===== config.mk =====
export PLATFORM = ihp-sg13g2
export DESIGN_NAME = memory_stage
export DESIGN_NICKNAME = d
export VERILOG_FILES = /design/src/rtl/memory_stage_pkg.sv /design/src/rtl/memory_stage_wait_timer.sv /design/src/rtl/memory_stage.sv
export SDC_FILE = /design/constraint.sdc
export NUM_CORES = 1
export LEC_CHECK = 0
export BUFFER_PORTS_ARGS = -buffer_cell sg13g2_buf_4
export CAP_MARGIN = 20
export CORE_MARGIN = 20
export CORE_UTILIZATION = 53
export CTS_BUF_LIST = sg13g2_buf_8
export DETAILED_ROUTE_END_ITERATION = 7
export PLACE_DENSITY = 0.91
export SLEW_MARGIN = 20
export SYNTH_ARGS = -nofsm -noshare
export SYNTH_HDL_FRONTEND = slang
export SYNTH_SLANG_ARGS = --single-unit

===== constraint.sdc =====
create_clock -name clk -period 1.35 [get_ports clk]
set_input_delay 0.27 -clock clk [delete_from_list [all_inputs] [get_ports clk]]
set_output_delay 0.27 -clock clk [all_outputs]
set_load 0.005 [all_outputs]

===== src/rtl/memory_stage_pkg.sv =====
// Shared pipeline definitions: opcode constants, memory-stage FSM states and
// the writeback payload carried from the memory stage to the register file.
package memory_stage_pkg;

  localparam int unsigned OP_W   = 5;
  localparam int unsigned DATA_W = 16;
  localparam int unsigned REG_W  = 4;

  typedef logic [OP_W-1:0] opcode_t;

  localparam opcode_t OP_ADD   = 5'b00000;
  localparam opcode_t OP_SUB   = 5'b00001;
  localparam opcode_t OP_LOAD  = 5'b01101;
  localparam opcode_t OP_LOADI = 5'b01110;
  localparam opcode_t OP_STORE = 5'b01111;
  localparam opcode_t OP_MOV   = 5'b10000;

  typedef enum logic [1:0] {
    ST_IDLE   = 2'd0,
    ST_ACCESS = 2'd1,
    ST_DONE   = 2'd2
  } mem_state_e;

  typedef struct packed {
    logic              we;
    logic [REG_W-1:0]  dest;
    logic [DATA_W-1:0] data;
  } wb_payload_t;

  function automatic logic is_mem_op(input opcode_t op);
    return (op == OP_LOAD) || (op == OP_STORE);
  endfunction

  // Encodings above MOV are unassigned and retire as no-ops.
  function automatic logic is_nop_op(input opcode_t op);
    return op > OP_MOV;
  endfunction

endpackage


===== src/rtl/memory_stage_wait_timer.sv =====
// Saturating wait counter for an outstanding data-memory access; expired is
// high once ACK_TIMEOUT cycles have been spent waiting (count == ACK_TIMEOUT-1).
module mem_wait_timer #(
  parameter int unsigned ACK_TIMEOUT = 16
) (
  input  logic clk,
  input  logic rst,
  input  logic clear,
  input  logic enable,
  output logic expired
);

  localparam int unsigned CNT_W = $clog2(ACK_TIMEOUT) + 1;
  localparam logic [CNT_W-1:0] CNT_LAST = CNT_W'(ACK_TIMEOUT - 1);

  logic [CNT_W-1:0] count_q, count_d;

  assign expired = (count_q == CNT_LAST);

  // Holds at the terminal value instead of wrapping.
  always_comb begin
    count_d = count_q;
    if (clear) begin
      count_d = '0;
    end else if (enable && !expired) begin
      count_d = count_q + CNT_W'(1);
    end
  end

  always_ff @(posedge clk) begin
    if (rst) begin
      count_q <= '0;
    end else begin
      count_q <= count_d;
    end
  end

endmodule


===== src/rtl/memory_stage.sv =====
// Pipeline memory stage: ALU results bypass to writeback in one cycle, LOAD and
// STORE run a request/ack handshake with a bounded wait and a sticky error.
module memory_stage
  import memory_stage_pkg::*;
#(
  parameter int unsigned ACK_TIMEOUT = 16
) (
  input  logic              clk,
  input  logic              rst,
  input  logic              ex_valid,
  output logic              ex_ready,
  input  logic [OP_W-1:0]   ex_control,
  input  logic [DATA_W-1:0] ex_result,
  input  logic [DATA_W-1:0] ex_store_data,
  input  logic [REG_W-1:0]  ex_dest,
  input  logic              ex_we,
  output logic              mem_req,
  output logic              mem_wr,
  output logic [DATA_W-1:0] mem_addr,
  output logic [DATA_W-1:0] mem_wdata,
  input  logic              mem_ack,
  input  logic [DATA_W-1:0] mem_rdata,
  output logic              wb_valid,
  output logic              wb_we,
  output logic [REG_W-1:0]  wb_dest,
  output logic [DATA_W-1:0] wb_data,
  output logic              mem_err
);

  mem_state_e        state_q, state_d;
  logic              ex_ready_q, ex_ready_d;
  logic              mem_req_q, mem_req_d;
  logic              mem_wr_q, mem_wr_d;
  logic [DATA_W-1:0] mem_addr_q, mem_addr_d;
  logic [DATA_W-1:0] mem_wdata_q, mem_wdata_d;
  logic [REG_W-1:0]  dest_q, dest_d;
  logic              wb_valid_q, wb_valid_d;
  wb_payload_t       wb_q, wb_d;
  logic              mem_err_q, mem_err_d;
  logic              timer_clear, timer_en, timer_expired;

  mem_wait_timer #(
    .ACK_TIMEOUT (ACK_TIMEOUT)
  ) u_wait_timer (
    .clk     (clk),
    .rst     (rst),
    .clear   (timer_clear),
    .enable  (timer_en),
    .expired (timer_expired)
  );

  always_comb begin
    state_d     = state_q;
    mem_req_d   = mem_req_q;
    mem_wr_d    = mem_wr_q;
    mem_addr_d  = mem_addr_q;
    mem_wdata_d = mem_wdata_q;
    dest_d      = dest_q;
    wb_valid_d  = 1'b0;
    wb_d        = wb_q;
    mem_err_d   = mem_err_q;
    timer_clear = 1'b0;
    timer_en    = 1'b0;

    unique case (state_q)
      ST_IDLE: begin
        if (ex_valid) begin
          if (is_mem_op(ex_control)) begin
            state_d     = ST_ACCESS;
            mem_req_d   = 1'b1;
            mem_wr_d    = (ex_control == OP_STORE);
            mem_addr_d  = ex_result;
            mem_wdata_d = ex_store_data;
            dest_d      = ex_dest;
            timer_clear = 1'b1;
          end else begin
            wb_valid_d = 1'b1;
            wb_d.dest  = ex_dest;
            if (is_nop_op(ex_control)) begin
              wb_d.we   = 1'b0;
              wb_d.data = '0;
            end else begin
              wb_d.we   = ex_we;
              wb_d.data = ex_result;
            end
          end
        end
      end

      ST_ACCESS: begin
        // An ack wins over a timeout landing on the same edge.
        if (mem_ack || timer_expired) begin
          state_d    = ST_DONE;
          mem_req_d  = 1'b0;
          mem_wr_d   = 1'b0;
          wb_valid_d = 1'b1;
          wb_d.dest  = dest_q;
          wb_d.we    = 1'b0;
          wb_d.data  = '0;
          if (!mem_ack) begin
            mem_err_d = 1'b1;
          end else if (!mem_wr_q) begin
            wb_d.we   = 1'b1;
            wb_d.data = mem_rdata;
          end
        end else begin
          timer_en = 1'b1;
        end
      end

      ST_DONE: begin
        state_d = ST_IDLE;
      end

      default: begin
        state_d = ST_IDLE;
      end
    endcase

    ex_ready_d = (state_d == ST_IDLE);
  end

  always_ff @(posedge clk) begin
    if (rst) begin
      state_q     <= ST_IDLE;
      ex_ready_q  <= 1'b1;
      mem_req_q   <= 1'b0;
      mem_wr_q    <= 1'b0;
      mem_addr_q  <= '0;
      mem_wdata_q <= '0;
      dest_q      <= '0;
      wb_valid_q  <= 1'b0;
      wb_q        <= '0;
      mem_err_q   <= 1'b0;
    end else begin
      state_q     <= state_d;
      ex_ready_q  <= ex_ready_d;
      mem_req_q   <= mem_req_d;
      mem_wr_q    <= mem_wr_d;
      mem_addr_q  <= mem_addr_d;
      mem_wdata_q <= mem_wdata_d;
      dest_q      <= dest_d;
      wb_valid_q  <= wb_valid_d;
      wb_q        <= wb_d;
      mem_err_q   <= mem_err_d;
    end
  end

  assign ex_ready  = ex_ready_q;
  assign mem_req   = mem_req_q;
  assign mem_wr    = mem_wr_q;
  assign mem_addr  = mem_addr_q;
  assign mem_wdata = mem_wdata_q;
  assign wb_valid  = wb_valid_q;
  assign wb_we     = wb_q.we;
  assign wb_dest   = wb_q.dest;
  assign wb_data   = wb_q.data;
  assign mem_err   = mem_err_q;

endmodule


==> parameters.txt, run 1 <==
Parameter                              Value

Outcome
  Result of the run    complete, but fails checks
  Violated checks    max-fanout violations

Synth
  Count of state elements after synthesis    69
  Ranking of synthesized cells by instance count    nand2_1 (74), dfrbpq_1 (69), a21oi_1 (39)
  Synth Instances    320
  Count leader, synth    nand2_1
  Seq/Total Area, Yosys    56.0%
  Share of Yosys cell area claimed by the top area cell type    between 50% and 60%
  Most common flop cell mapped by yosys    dfrbpq_1
  Ranking of synthesized cells by area    dfrbpq_1 (56%), nand2_1 (8.9%), nor3_2 (6.5%), a21oi_1 (5.9%), a221oi_1 (4.1%)
  Cell type with the largest total area after synthesis    dfrbpq_1
  Avg Inst Size Synth    around 19 um^2
  Cell area after synthesis    0.00604 mm^2
  Distinct cells, synth    32
  Yosys Warn Count    1

Power
  P_sw    ~0.0008 W
  Cell area power density    550 mW/mm^2
  VDD IR-drop max    6.21 mV
  Fraction of power spent switching nets    between 10% and 20%
  Cell leakage power    205 nW
  Clock power share    roughly a third
  Logic gate share of total power    8.3%
  Internal portion of total power    ~0.0040 W
  Seq pwr share    60.0%

Critical path
  Worst path buffer plus inverter count    2
  Critical path required time    1.46 ns
  Startpoint-to-endpoint class of the critical path    register to register
  Critical path capture point type    register
  Peak fanout along the critical path    8
  Family of cells with the greatest summed delay on the critical path    simple AND/OR/NAND/NOR gates
  Cell type of the slowest stage on the worst timing path    dfrbpq_1
  Signal arrival time at the worst endpoint    1.38 ns
  CP peak stage delay    0.22 ns
  Type of element launching the critical path    register
  Ordered cell list for the critical path    nand2_2, nor3_2, a221oi_1, buf_2, buf_1, a221oi_1, nor3_2

Clock tree
  Number of levels in the clock H-tree    4
  Clock network latency to the later pin of the worst-skew pair    between 0.2 and 0.25 ns
  TritonCTS Buffers    17
  TritonCTS clock tree    done
  Postcts setup bufs    0
  Quantity of gates resized following cts    0
  Buffer cell driving the clock tree root    buf_8
  Sinks on the clock net    69
  Maximum clock insertion buffer count    2
  Hold bufs inserted after CTS    0
  Clock-pin slew on the worst setup and hold paths    roughly 0.03 ns

Layout
  Finished Layout Cells    549
  Fraction of final layout cells with drive strength greater than 1    35.7%
  Combined flip-flop and latch cell area    0.00338 mm^2
  Area taken by multi-input logic gates    0.00226 mm^2
  Antenna diode instance count    0
  Layout Nets    602
  Count of fill cells added during filler insertion    456
  Final non-filler cell area    about 0.0087 mm^2
  Synthesis-to-layout area growth    43.9%

Die
  Tap cells    0
  Effective utilization at floorplan    55.5%
  Boundary pin count    120
  Chip height    147 um
  Row Count    27
  Standard cell core area    0.0109 mm^2
  Full die area    between 0.02 and 0.025 mm^2
  Die extent in x    147 um

Timing
  Worst-margin pin slew    0.270 ns
  Skew final    ~0.0035 ns
  Max-fanout violation count    1
  Final sum of negative setup slack    0 ns
  Slew Limit Headroom    approximately 89%
  Fin crit share    93.8%
  Post-route minimum period    1.27 ns
  Worst hold-check slack    around 0.21 ns
  Number of pins with negative max-slew slack in the final report    0
  Final hold viol count    0
  Max Freq    0.790 GHz
  Setup repair after global routing missed its margin    no
  Final WS setup    0.0835 ns
  Final setup violation count    0

Placement
  Gp weighted congestion    0.529
  Dpl cells    521
  Placement-stage worst setup slack    -0.0336 ns
  Post-DP Area    0.00823 mm^2
  HPWL Detailed    11.6 mm
  Input/output buffers    about 120

GRT
  Wire length of the first global-routing pass    21.6 mm
  Number of antenna violations at the first check in global routing    0
  Pin count of the biggest net entering global routing    17
  GRT Resource Usage Total    a little under a tenth
  Vias in the first global route    between 3,000 and 4,000
  Overflow left after global routing    0

Route
  Remaining antenna violation count    0
  Detailed Routing Iterations Pass 1    4
  Vias per inst    5.29
  Total wirelength of the detailed-routed design    14.1 mm
  Post-route Metal2 wirelength    8.54 mm
  Metal4 Routed Length    370 um
  Via count    2,905
  Sum of Metal3 wire segment lengths after detailed routing    between 5 and 6 mm
  DR WL/cell    ~26 um
  Drt first-iter violations    111
  Count of unresolved DRC violations after routing    0

Worst hold path
  Worst min path class    input port to register

Run
  Maximum Capacitance Violations    0
[stage by stage]
stage | utilization, % | power [W]
after floorplan | - | 0.00308
after global placement | 75.7 | 0.00327
after detailed placement | 75.7 | 0.00329
after CTS | 79.9 | 0.00480
after global routing | 79.9 | 0.00492
final | 79.9 | 0.00478
[sequential cells by signal, indices dropped and copies added, names as in the netlist]
name	flops
u_wait_timer.count_q	5
wb_dest	4
wb_we	1
mem_wdata	16
ex_ready	1
state_q	2
mem_addr	16
wb_valid	1
mem_req	1
mem_wr	1
wb_data	16
mem_err	1
dest_q	4
[path summary, 6_finish.rpt]
path | startpoint | endpoint | slack, ns | depth (start not counted)
max | u_wait_timer.count_q[0] | wb_data[5] | 0.08 | 7
max reg2reg | u_wait_timer.count_q[0] | wb_data[5] | 0.08 | 7
min reg2reg | dest_q[3] | dest_q[3] | 0.30 | 2
min | ex_store_data[10] | mem_wdata[10] | 0.21 | 3
[power groups by stage]
stage / Combinational [W] / Clock (W) / Sequential (W)
after floorplan: 0.000189 / 0 / 0.00289
after global placement: 0.000383 / 0 / 0.00289
after detailed placement: 0.000395 / 0 / 0.00289
after CTS: 0.000397 / 0.00153 / 0.00287
after global routing: 0.000431 / 0.00161 / 0.00287
final: 0.000397 / 0.00152 / 0.00287
[per-layer routing]
metal,part of all wire [%],GRT usage [%],vias up
Metal5,0,0,-
Metal4,2.6,0.107,0
Metal3,37,12.1,69
Metal2,61,26.3,1296
Metal1,-,-,1540
[area by class of cell]
class                   count  area share [%]
repair buffers            157            23.6
inverters                   7           0.501
clock inverters            11           0.689
tie cells                  69            5.76
flip-flops and latches     69            38.9
clock buffers              17            4.61
multi-input cells         219            25.9
[worst register-to-register path: cells and delay by family, from the launching register on]
kind	cells	stage delay (ns)
flip-flops	1	0.22
buffers and inverters	2	0.28
AND/OR/NAND/NOR	3	0.34
AO/OA/AOI/OAI	2	0.30
[cells by family (layout without fill, tap and decap cells)]
| kind of cell | count (synthesis) | in the layout | share of synthesized area, % |
|---|---|---|---|
| other cells | 1 | 69 | 0.120 |
| buf+inv | 31 | 192 | 6.55 |
| xor+xnor | 3 | 3 | 0.721 |
| mux | 4 | 4 | 1.20 |
| flops | 69 | 69 | 56.0 |
| simple gates | 152 | 152 | 24.8 |
| compound gates | 60 | 60 | 10.6 |
[placed cells by master (no fill, tap or decap), types with 3 or more instances in the layout]
master      n
nor2b_1     6
inv_1      17
nor3_1      5
nand2_1    74
a221oi_1   17
tiehi      69
mux2_1      4
buf_8      18
a21oi_1    39
buf_4     121
nor2_1      9
nor4_1      3
buf_2       9
nor2b_2    18
nor3_2     24
o21ai_1     3
buf_1      26
dfrbpq_1   69
Power figures use the tool's default switching activity.
==> run 2, diff against run 1 <==
--- a/config.mk
+++ b/config.mk
@@ -6,12 +6,12 @@
 export NUM_CORES = 1
 export LEC_CHECK = 0
 export BUFFER_PORTS_ARGS = -buffer_cell sg13g2_buf_4
-export CAP_MARGIN = 20
 export CORE_MARGIN = 20
-export CORE_UTILIZATION = 53
+export CORE_UTILIZATION = 48
 export CTS_BUF_LIST = sg13g2_buf_8
 export DETAILED_ROUTE_END_ITERATION = 7
-export PLACE_DENSITY = 0.91
+export MAX_ROUTING_LAYER = Metal4
+export PLACE_DENSITY = 0.87
 export SLEW_MARGIN = 20
 export SYNTH_ARGS = -nofsm -noshare
 export SYNTH_HDL_FRONTEND = slang
==> constraint.sdc (replaced) <==
create_clock -name clk -period 1.1 [get_ports clk]
set_input_delay 0.22 -clock clk [delete_from_list [all_inputs] [get_ports clk]]
set_output_delay 0.22 -clock clk [all_outputs]
set_load 0.005 [all_outputs]
==> parameters.txt, run 2 (synthesis results as in run 1) <==
Parameter                              Value

Timing
  Skew final    0.00202 ns (-0.00150 ns)
  Fin crit share    95.6% (+1.8 points)
  Worst hold-check slack    0.151 ns (-0.0618 ns)
  Final setup violation count    0 (unchanged)
  Max Freq    0.951 GHz (+20%)
  Slew Limit Headroom    91.1% (+1.8 points)
  Number of pins with negative max-slew slack in the final report    0 (unchanged)
  Worst-margin pin slew    0.224 ns (-0.0457 ns)
  Max-fanout violation count    1 (unchanged)
  Post-route minimum period    1.05 ns (-0.215 ns)
  Setup repair after global routing missed its margin    yes
  Final hold viol count    0 (unchanged)

Die
  Standard cell core area    0.0118 mm^2 (+8.8%)
  Tap cells    0 (unchanged)
  Die extent in x    152 um (+3.7%)
  Effective utilization at floorplan    51.0% (-4.5 points)
  Full die area    0.0232 mm^2 (+7.5%)
  Boundary pin count    120 (unchanged)
  Chip height    152 um (+3.7%)
  Row Count    28 (+3.7%)

Critical path
  Type of element launching the critical path    register
  Critical path required time    1.19 ns (-0.27 ns)
  Signal arrival time at the worst endpoint    1.14 ns (-0.24 ns)
  Ordered cell list for the critical path    buf_2, nand2b_2, nor3_2, buf_2, a221oi_1, nor3_2
  Peak fanout along the critical path    5 (-3)
  Critical path capture point type    register
  Startpoint-to-endpoint class of the critical path    register to register
  Cell type of the slowest stage on the worst timing path    dfrbpq_1
  CP peak stage delay    0.21 ns (about the same)

Layout
  Synthesis-to-layout area growth    49.4%
  Area taken by multi-input logic gates    0.00226 mm^2 (+0.32%)
  Combined flip-flop and latch cell area    0.00339 mm^2 (+0.16%)
  Layout Nets    624 (+3.7%)
  Final non-filler cell area    0.00902 mm^2 (+3.8%)
  Count of fill cells added during filler insertion    484 (+6.1%)
  Most common library cell in the layout ignoring fill and taps    buf_4
  Leading cell types in the layout, fill and taps excluded    buf_4 (124), nand2_1 (74), tiehi (69)
  Fraction of final layout cells with drive strength greater than 1    37.8% (+2.1 points)
  Antenna diode instance count    0 (unchanged)

GRT
  Wire length of the first global-routing pass    21.9 mm (+1.7%)
  Pin count of the biggest net entering global routing    17 (unchanged)
  Number of antenna violations at the first check in global routing    0 (unchanged)
  Vias in the first global route    3,082 (-0.87%)
  GRT Resource Usage Total    11.9% (+2.7 points)
  Overflow left after global routing    0 (unchanged)

Route
  Via count    2,980 (+2.6%)
  Total wirelength of the detailed-routed design    14.6 mm (+3.7%)
  Remaining antenna violation count    0 (unchanged)
  Drt first-iter violations    129 (+16%)
  Detailed Routing Iterations Pass 1    4 (unchanged)
  Count of unresolved DRC violations after routing    0 (unchanged)
  Vias per inst    5.22 (-1.4%)
  DR WL/cell    25.6 um (-0.31%)

Placement
  Input/output buffers    119 (unchanged)
  Post-DP Area    0.00849 mm^2 (+3.1%)
  HPWL Detailed    11.9 mm (+2.6%)
  Gp weighted congestion    0.696 (+32%)

Power
  Seq pwr share    59.5% (-0.5 points)
  Cell leakage power    254 nW (+24%)
  Fraction of power spent switching nets    16.5% (+0.21 points)
  Internal portion of total power    0.00495 W (+24%)
  Clock power share    31.6% (about the same)
  P_sw    0.000975 W (+25%)
  VDD IR-drop max    11.2 mV (+80%)
  Cell area power density    656 mW/mm^2 (+19%)
  Logic gate share of total power    8.9% (+0.6 points)

Outcome
  Result of the run    complete, but fails checks
  Violated checks    max-fanout violations

Worst hold path
  Worst min path class    input port to register

Clock tree
  Number of levels in the clock H-tree    4 (unchanged)
  Clock-pin slew on the worst setup and hold paths    0.03 ns (about the same)
  Buffer cell driving the clock tree root    buf_8
  Maximum clock insertion buffer count    2 (unchanged)
  Sinks on the clock net    69 (unchanged)
  Hold bufs inserted after CTS    0 (unchanged)
  TritonCTS clock tree    done
  TritonCTS Buffers    17 (unchanged)
  Clock network latency to the later pin of the worst-skew pair    0.22 ns (about the same)

Run
  Maximum Capacitance Violations    0 (unchanged)
[run 2: power groups by stage]
stage	sequential (W)	clock [W]	combinational, W
5_1_grt	0.00353	0.00200	0.000568
3_5_place_dp	0.00355	0	0.000518
6_report	0.00352	0.00187	0.000527
4_1_cts	0.00352	0.00190	0.000520
3_3_place_gp	0.00355	0	0.000500
2_1_floorplan	0.00354	0	0.000232
[run 2: repair_timing]
action / in CTS / in global routing
setup buffers: 0 / 6
hold endpoints to repair: 0 / 0
resized for setup: 0 / 13
endpoints found under the setup margin: 0 / 29
[run 2: layer usage]
metal   GRT usage, %  vias up  routed length, um
Metal1             -     1578                  -
Metal2          23.9     1313               8570
Metal3          11.3       89               5350
Metal4         0.570        0                671
Metal5             -        -                  0
[run 2: layout make-up]
class                           instances  area share (%)
Multi-Input combinational cell        219            25.1
Timing Repair Buffer                  179            26.3
Sequential cell                        69            37.5
Clock inverter                         11           0.664
Clock buffer                           17            4.44
Inverter                                7           0.483
Tie cell                               69            5.55
[run 2: worst max-delay path, delay by kind of cell, from the launching register on]
family,cells,cell delay [ns]
compound gates,1,0.11
buf+inv,2,0.25
flops,1,0.21
simple gates,3,0.35
[run 2: worst paths after layout]
kind | to | cells past startpoint | from | slack [ns]
min reg2reg | wb_valid | 1 | state_q[1] | 0.29
max reg2reg | wb_data[1] | 6 | state_q[0] | 0.05
min | mem_addr[8] | 2 | rst | 0.15
max | wb_data[1] | 6 | state_q[0] | 0.05
[run 2: stage by stage]
| stage | setup WS, ns | setup TNS (ns) | util, % | total power, W | cells |
|---|---|---|---|---|---|
| 5_1_grt | -0.0377 | -0.123 | 76.2 | 0.00609 | 571 |
| 6_report | 0.0486 | 0 | 76.2 | 0.00592 | 571 |
| 3_5_place_dp | -0.182 | -7.07 | 71.7 | 0.00407 | 537 |
| 2_1_floorplan | 0.0534 | 0 | - | 0.00378 | 388 |
| 4_1_cts | 0.0123 | 0 | 75.6 | 0.00594 | 565 |
| 3_3_place_gp | -0.159 | -5.38 | 71.7 | 0.00405 | 537 |
==> run 3, diff against run 2 <==
--- a/config.mk
+++ b/config.mk
@@ -10,8 +10,9 @@
 export CORE_UTILIZATION = 48
 export CTS_BUF_LIST = sg13g2_buf_8
 export DETAILED_ROUTE_END_ITERATION = 7
+export GPL_ROUTABILITY_DRIVEN = 1
 export MAX_ROUTING_LAYER = Metal4
-export PLACE_DENSITY = 0.87
+export PLACE_DENSITY = 0.8
 export SLEW_MARGIN = 20
 export SYNTH_ARGS = -nofsm -noshare
 export SYNTH_HDL_FRONTEND = slang
==> parameters.txt, run 3 (synthesis results as in run 1) <==
Parameter                              Value

Layout
  Leading cell types in the layout, fill and taps excluded    buf_4 (125), nand2_1 (74), tiehi (69)
  Finished Layout Cells    568 (-0.53%)
  Most common library cell in the layout ignoring fill and taps    buf_4
  Antenna diode instance count    0 (unchanged)
  Count of fill cells added during filler insertion    510 (+5.4%)
  Fraction of final layout cells with drive strength greater than 1    37.7% (-0.15 points)
  Layout Nets    621 (-0.48%)
  Synthesis-to-layout area growth    49.0%

Timing
  Setup repair after global routing missed its margin    no
  Max Freq    0.954 GHz (+0.27%)
  Number of pins with negative max-slew slack in the final report    0 (unchanged)
  Final hold viol count    0 (unchanged)
  Final sum of negative setup slack    0 ns (unchanged)
  Final setup violation count    0 (unchanged)
  Skew final    0.00560 ns (+0.00358 ns)
  Worst-margin pin slew    0.213 ns (-0.0110 ns)
  Max-fanout violation count    1 (unchanged)
  Slew Limit Headroom    91.5% (+0.44 points)
  Post-route minimum period    1.05 ns (-0.00283 ns)
  Fin crit share    95.3% (-0.26 points)

Die
  Die extent in x    152 um (unchanged)
  Chip height    152 um (unchanged)
  Full die area    0.0232 mm^2 (unchanged)
  Effective utilization at floorplan    51.0% (unchanged)
  Standard cell core area    0.0118 mm^2 (unchanged)
  Row Count    28 (unchanged)
  Boundary pin count    120 (unchanged)
  Tap cells    0 (unchanged)

Clock tree
  TritonCTS clock tree    done
  Number of levels in the clock H-tree    4 (unchanged)
  Maximum clock insertion buffer count    2 (unchanged)
  TritonCTS Buffers    17 (unchanged)
  Hold bufs inserted after CTS    0 (unchanged)
  Clock network latency to the later pin of the worst-skew pair    0.23 ns (about the same)
  Buffer cell driving the clock tree root    buf_8
  Sinks on the clock net    69 (unchanged)
  Clock-pin slew on the worst setup and hold paths    0.03 ns (about the same)

Power
  Cell leakage power    254 nW (-0.36%)
  VDD IR-drop max    14.3 mV (+27%)
  Seq pwr share    59.5% (about the same)
  Fraction of power spent switching nets    16.4% (-0.11 points)
  Clock power share    31.7% (about the same)
  Internal portion of total power    0.00495 W (about the same)
  Cell area power density    657 mW/mm^2 (+0.14%)
  Logic gate share of total power    8.8% (about the same)
  P_sw    0.000967 W (-0.81%)

Critical path
  Slack of the worst reg-to-reg path    0.05 ns (about the same)
  Signal arrival time at the worst endpoint    1.14 ns (about the same)
  Worst flop-to-flop path startpoint    u_wait_timer.count_q[1]
  Critical path required time    1.20 ns (about the same)
  Peak fanout along the critical path    5 (unchanged)
  Capture point of the worst reg-to-reg path    wb_dest[3]
  Cells on worst reg2reg path    8 (+2)
  Type of element launching the critical path    register
  Startpoint-to-endpoint class of the critical path    register to register
  Critical path capture point type    register

Outcome
  Result of the run    complete, but fails checks
  Violated checks    max-fanout violations

Placement
  Dpl cells    537 (unchanged)
  Gp weighted congestion    0.698 (+0.27%)
  HPWL Detailed    11.3 mm (-5.1%)
  Input/output buffers    119 (unchanged)

Route
  Post-route Metal2 wirelength    7.99 mm (-6.8%)
  Vias per inst    5.03 (-3.6%)
  Metal4 Routed Length    168 um (-75%)
  Sum of Metal3 wire segment lengths after detailed routing    5.57 mm (+4.2%)
  Drt first-iter violations    125 (-3.1%)
  DR WL/cell    24.2 um (-5.4%)
  Remaining antenna violation count    0 (unchanged)
  Count of unresolved DRC violations after routing    0 (unchanged)
  Total wirelength of the detailed-routed design    13.7 mm (-5.9%)
  Via count    2,857 (-4.1%)
  Detailed Routing Iterations Pass 1    4 (unchanged)

Run
  Maximum Capacitance Violations    0 (unchanged)

GRT
  Vias in the first global route    3,091 (+0.29%)
  Wire length of the first global-routing pass    21.3 mm (-3.0%)
  Overflow left after global routing    0 (unchanged)
  GRT Resource Usage Total    11.5% (-0.35 points)
  Number of antenna violations at the first check in global routing    0 (unchanged)
  Pin count of the biggest net entering global routing    17 (unchanged)

Worst hold path
  Number of instances on the worst hold path    3 (+1)
  Worst hold path endpoint    mem_wdata[15]
  Worst min path class    input port to register
  Critical hold path startpoint    ex_store_data[15]
## run 3: worst max-delay path, stage by stage, from the launching register on
cell and delay (ns):
dfrbpq_2 0.19, nand2_2 0.06, nor3_2 0.11, a221oi_1 0.09, buf_2 0.11, buf_4 0.09
buf_2 0.09, nor2b_2 0.09, nor3_2 0.09
## run 3: area by class of cell
| type | instances | area (um^2) | share of cell area [%] |
|---|---|---|---|
| clock buffers | 17 | 401 | 4.46 |
| clock inverters | 11 | 59.9 | 0.665 |
| inverters | 7 | 43.5 | 0.484 |
| multi-input cells | 219 | 2260 | 25.1 |
| flip-flops and latches | 69 | 3390 | 37.6 |
| tie cells | 69 | 501 | 5.56 |
| repair buffers | 176 | 2350 | 26.1 |
## run 3: power groups by stage
stage	sequential [W]	combinational (W)	clock, W
6_report	0.00352	0.000523	0.00187
5_1_grt	0.00352	0.000566	0.00200
4_1_cts	0.00352	0.000522	0.00190
3_5_place_dp	0.00355	0.000518	0
3_3_place_gp	0.00355	0.000504	0
2_1_floorplan	0.00354	0.000232	0
## run 3: per-layer routing
metal	GRT usage [%]	share of wire (%)	vias up
Metal1	-	-	1568
Metal2	22.0	58	1253
Metal3	12.3	41	36
Metal4	0	1.2	0
Metal5	-	0	-
## run 3: stage by stage
stage / utilization [%] / cell area, um^2 / setup slack, ns / power [W] / hold WS, ns
floorplan: - / 6530 / 0.0534 / 0.00378 / 0.278
global placement: 71.8 / 8500 / -0.155 / 0.00405 / 0.288
detailed placement: 71.8 / 8500 / -0.232 / 0.00407 / 0.294
CTS: 75.8 / 8970 / 0.00150 / 0.00594 / 0.152
global route: 76.0 / 9000 / 0.00353 / 0.00609 / 0.150
finish: 76.0 / 9000 / 0.0514 / 0.00592 / 0.164
## run 3: worst max path at each step
stage                       startpoint     endpoint  depth (start not counted)
2_1_floorplan            ex_control[4]  wb_data[10]                          7
3_3_place_gp             ex_control[4]   wb_dest[2]                          8
3_5_place_dp             ex_control[4]   wb_dest[0]                          8
4_1_cts        u_wait_timer.count_q[3]   wb_dest[0]                          8
5_1_grt        u_wait_timer.count_q[3]   wb_dest[3]                          8
6_report       u_wait_timer.count_q[1]   wb_dest[3]                          8
## run 3: timing repair
item / 4_1_cts / 5_1_grt
endpoints found under the setup margin: 17 / 19
pin swaps: 2 / 2
hold endpoints to repair: 0 / 0
resized for setup: 1 / 5
setup buffers: 1 / 3
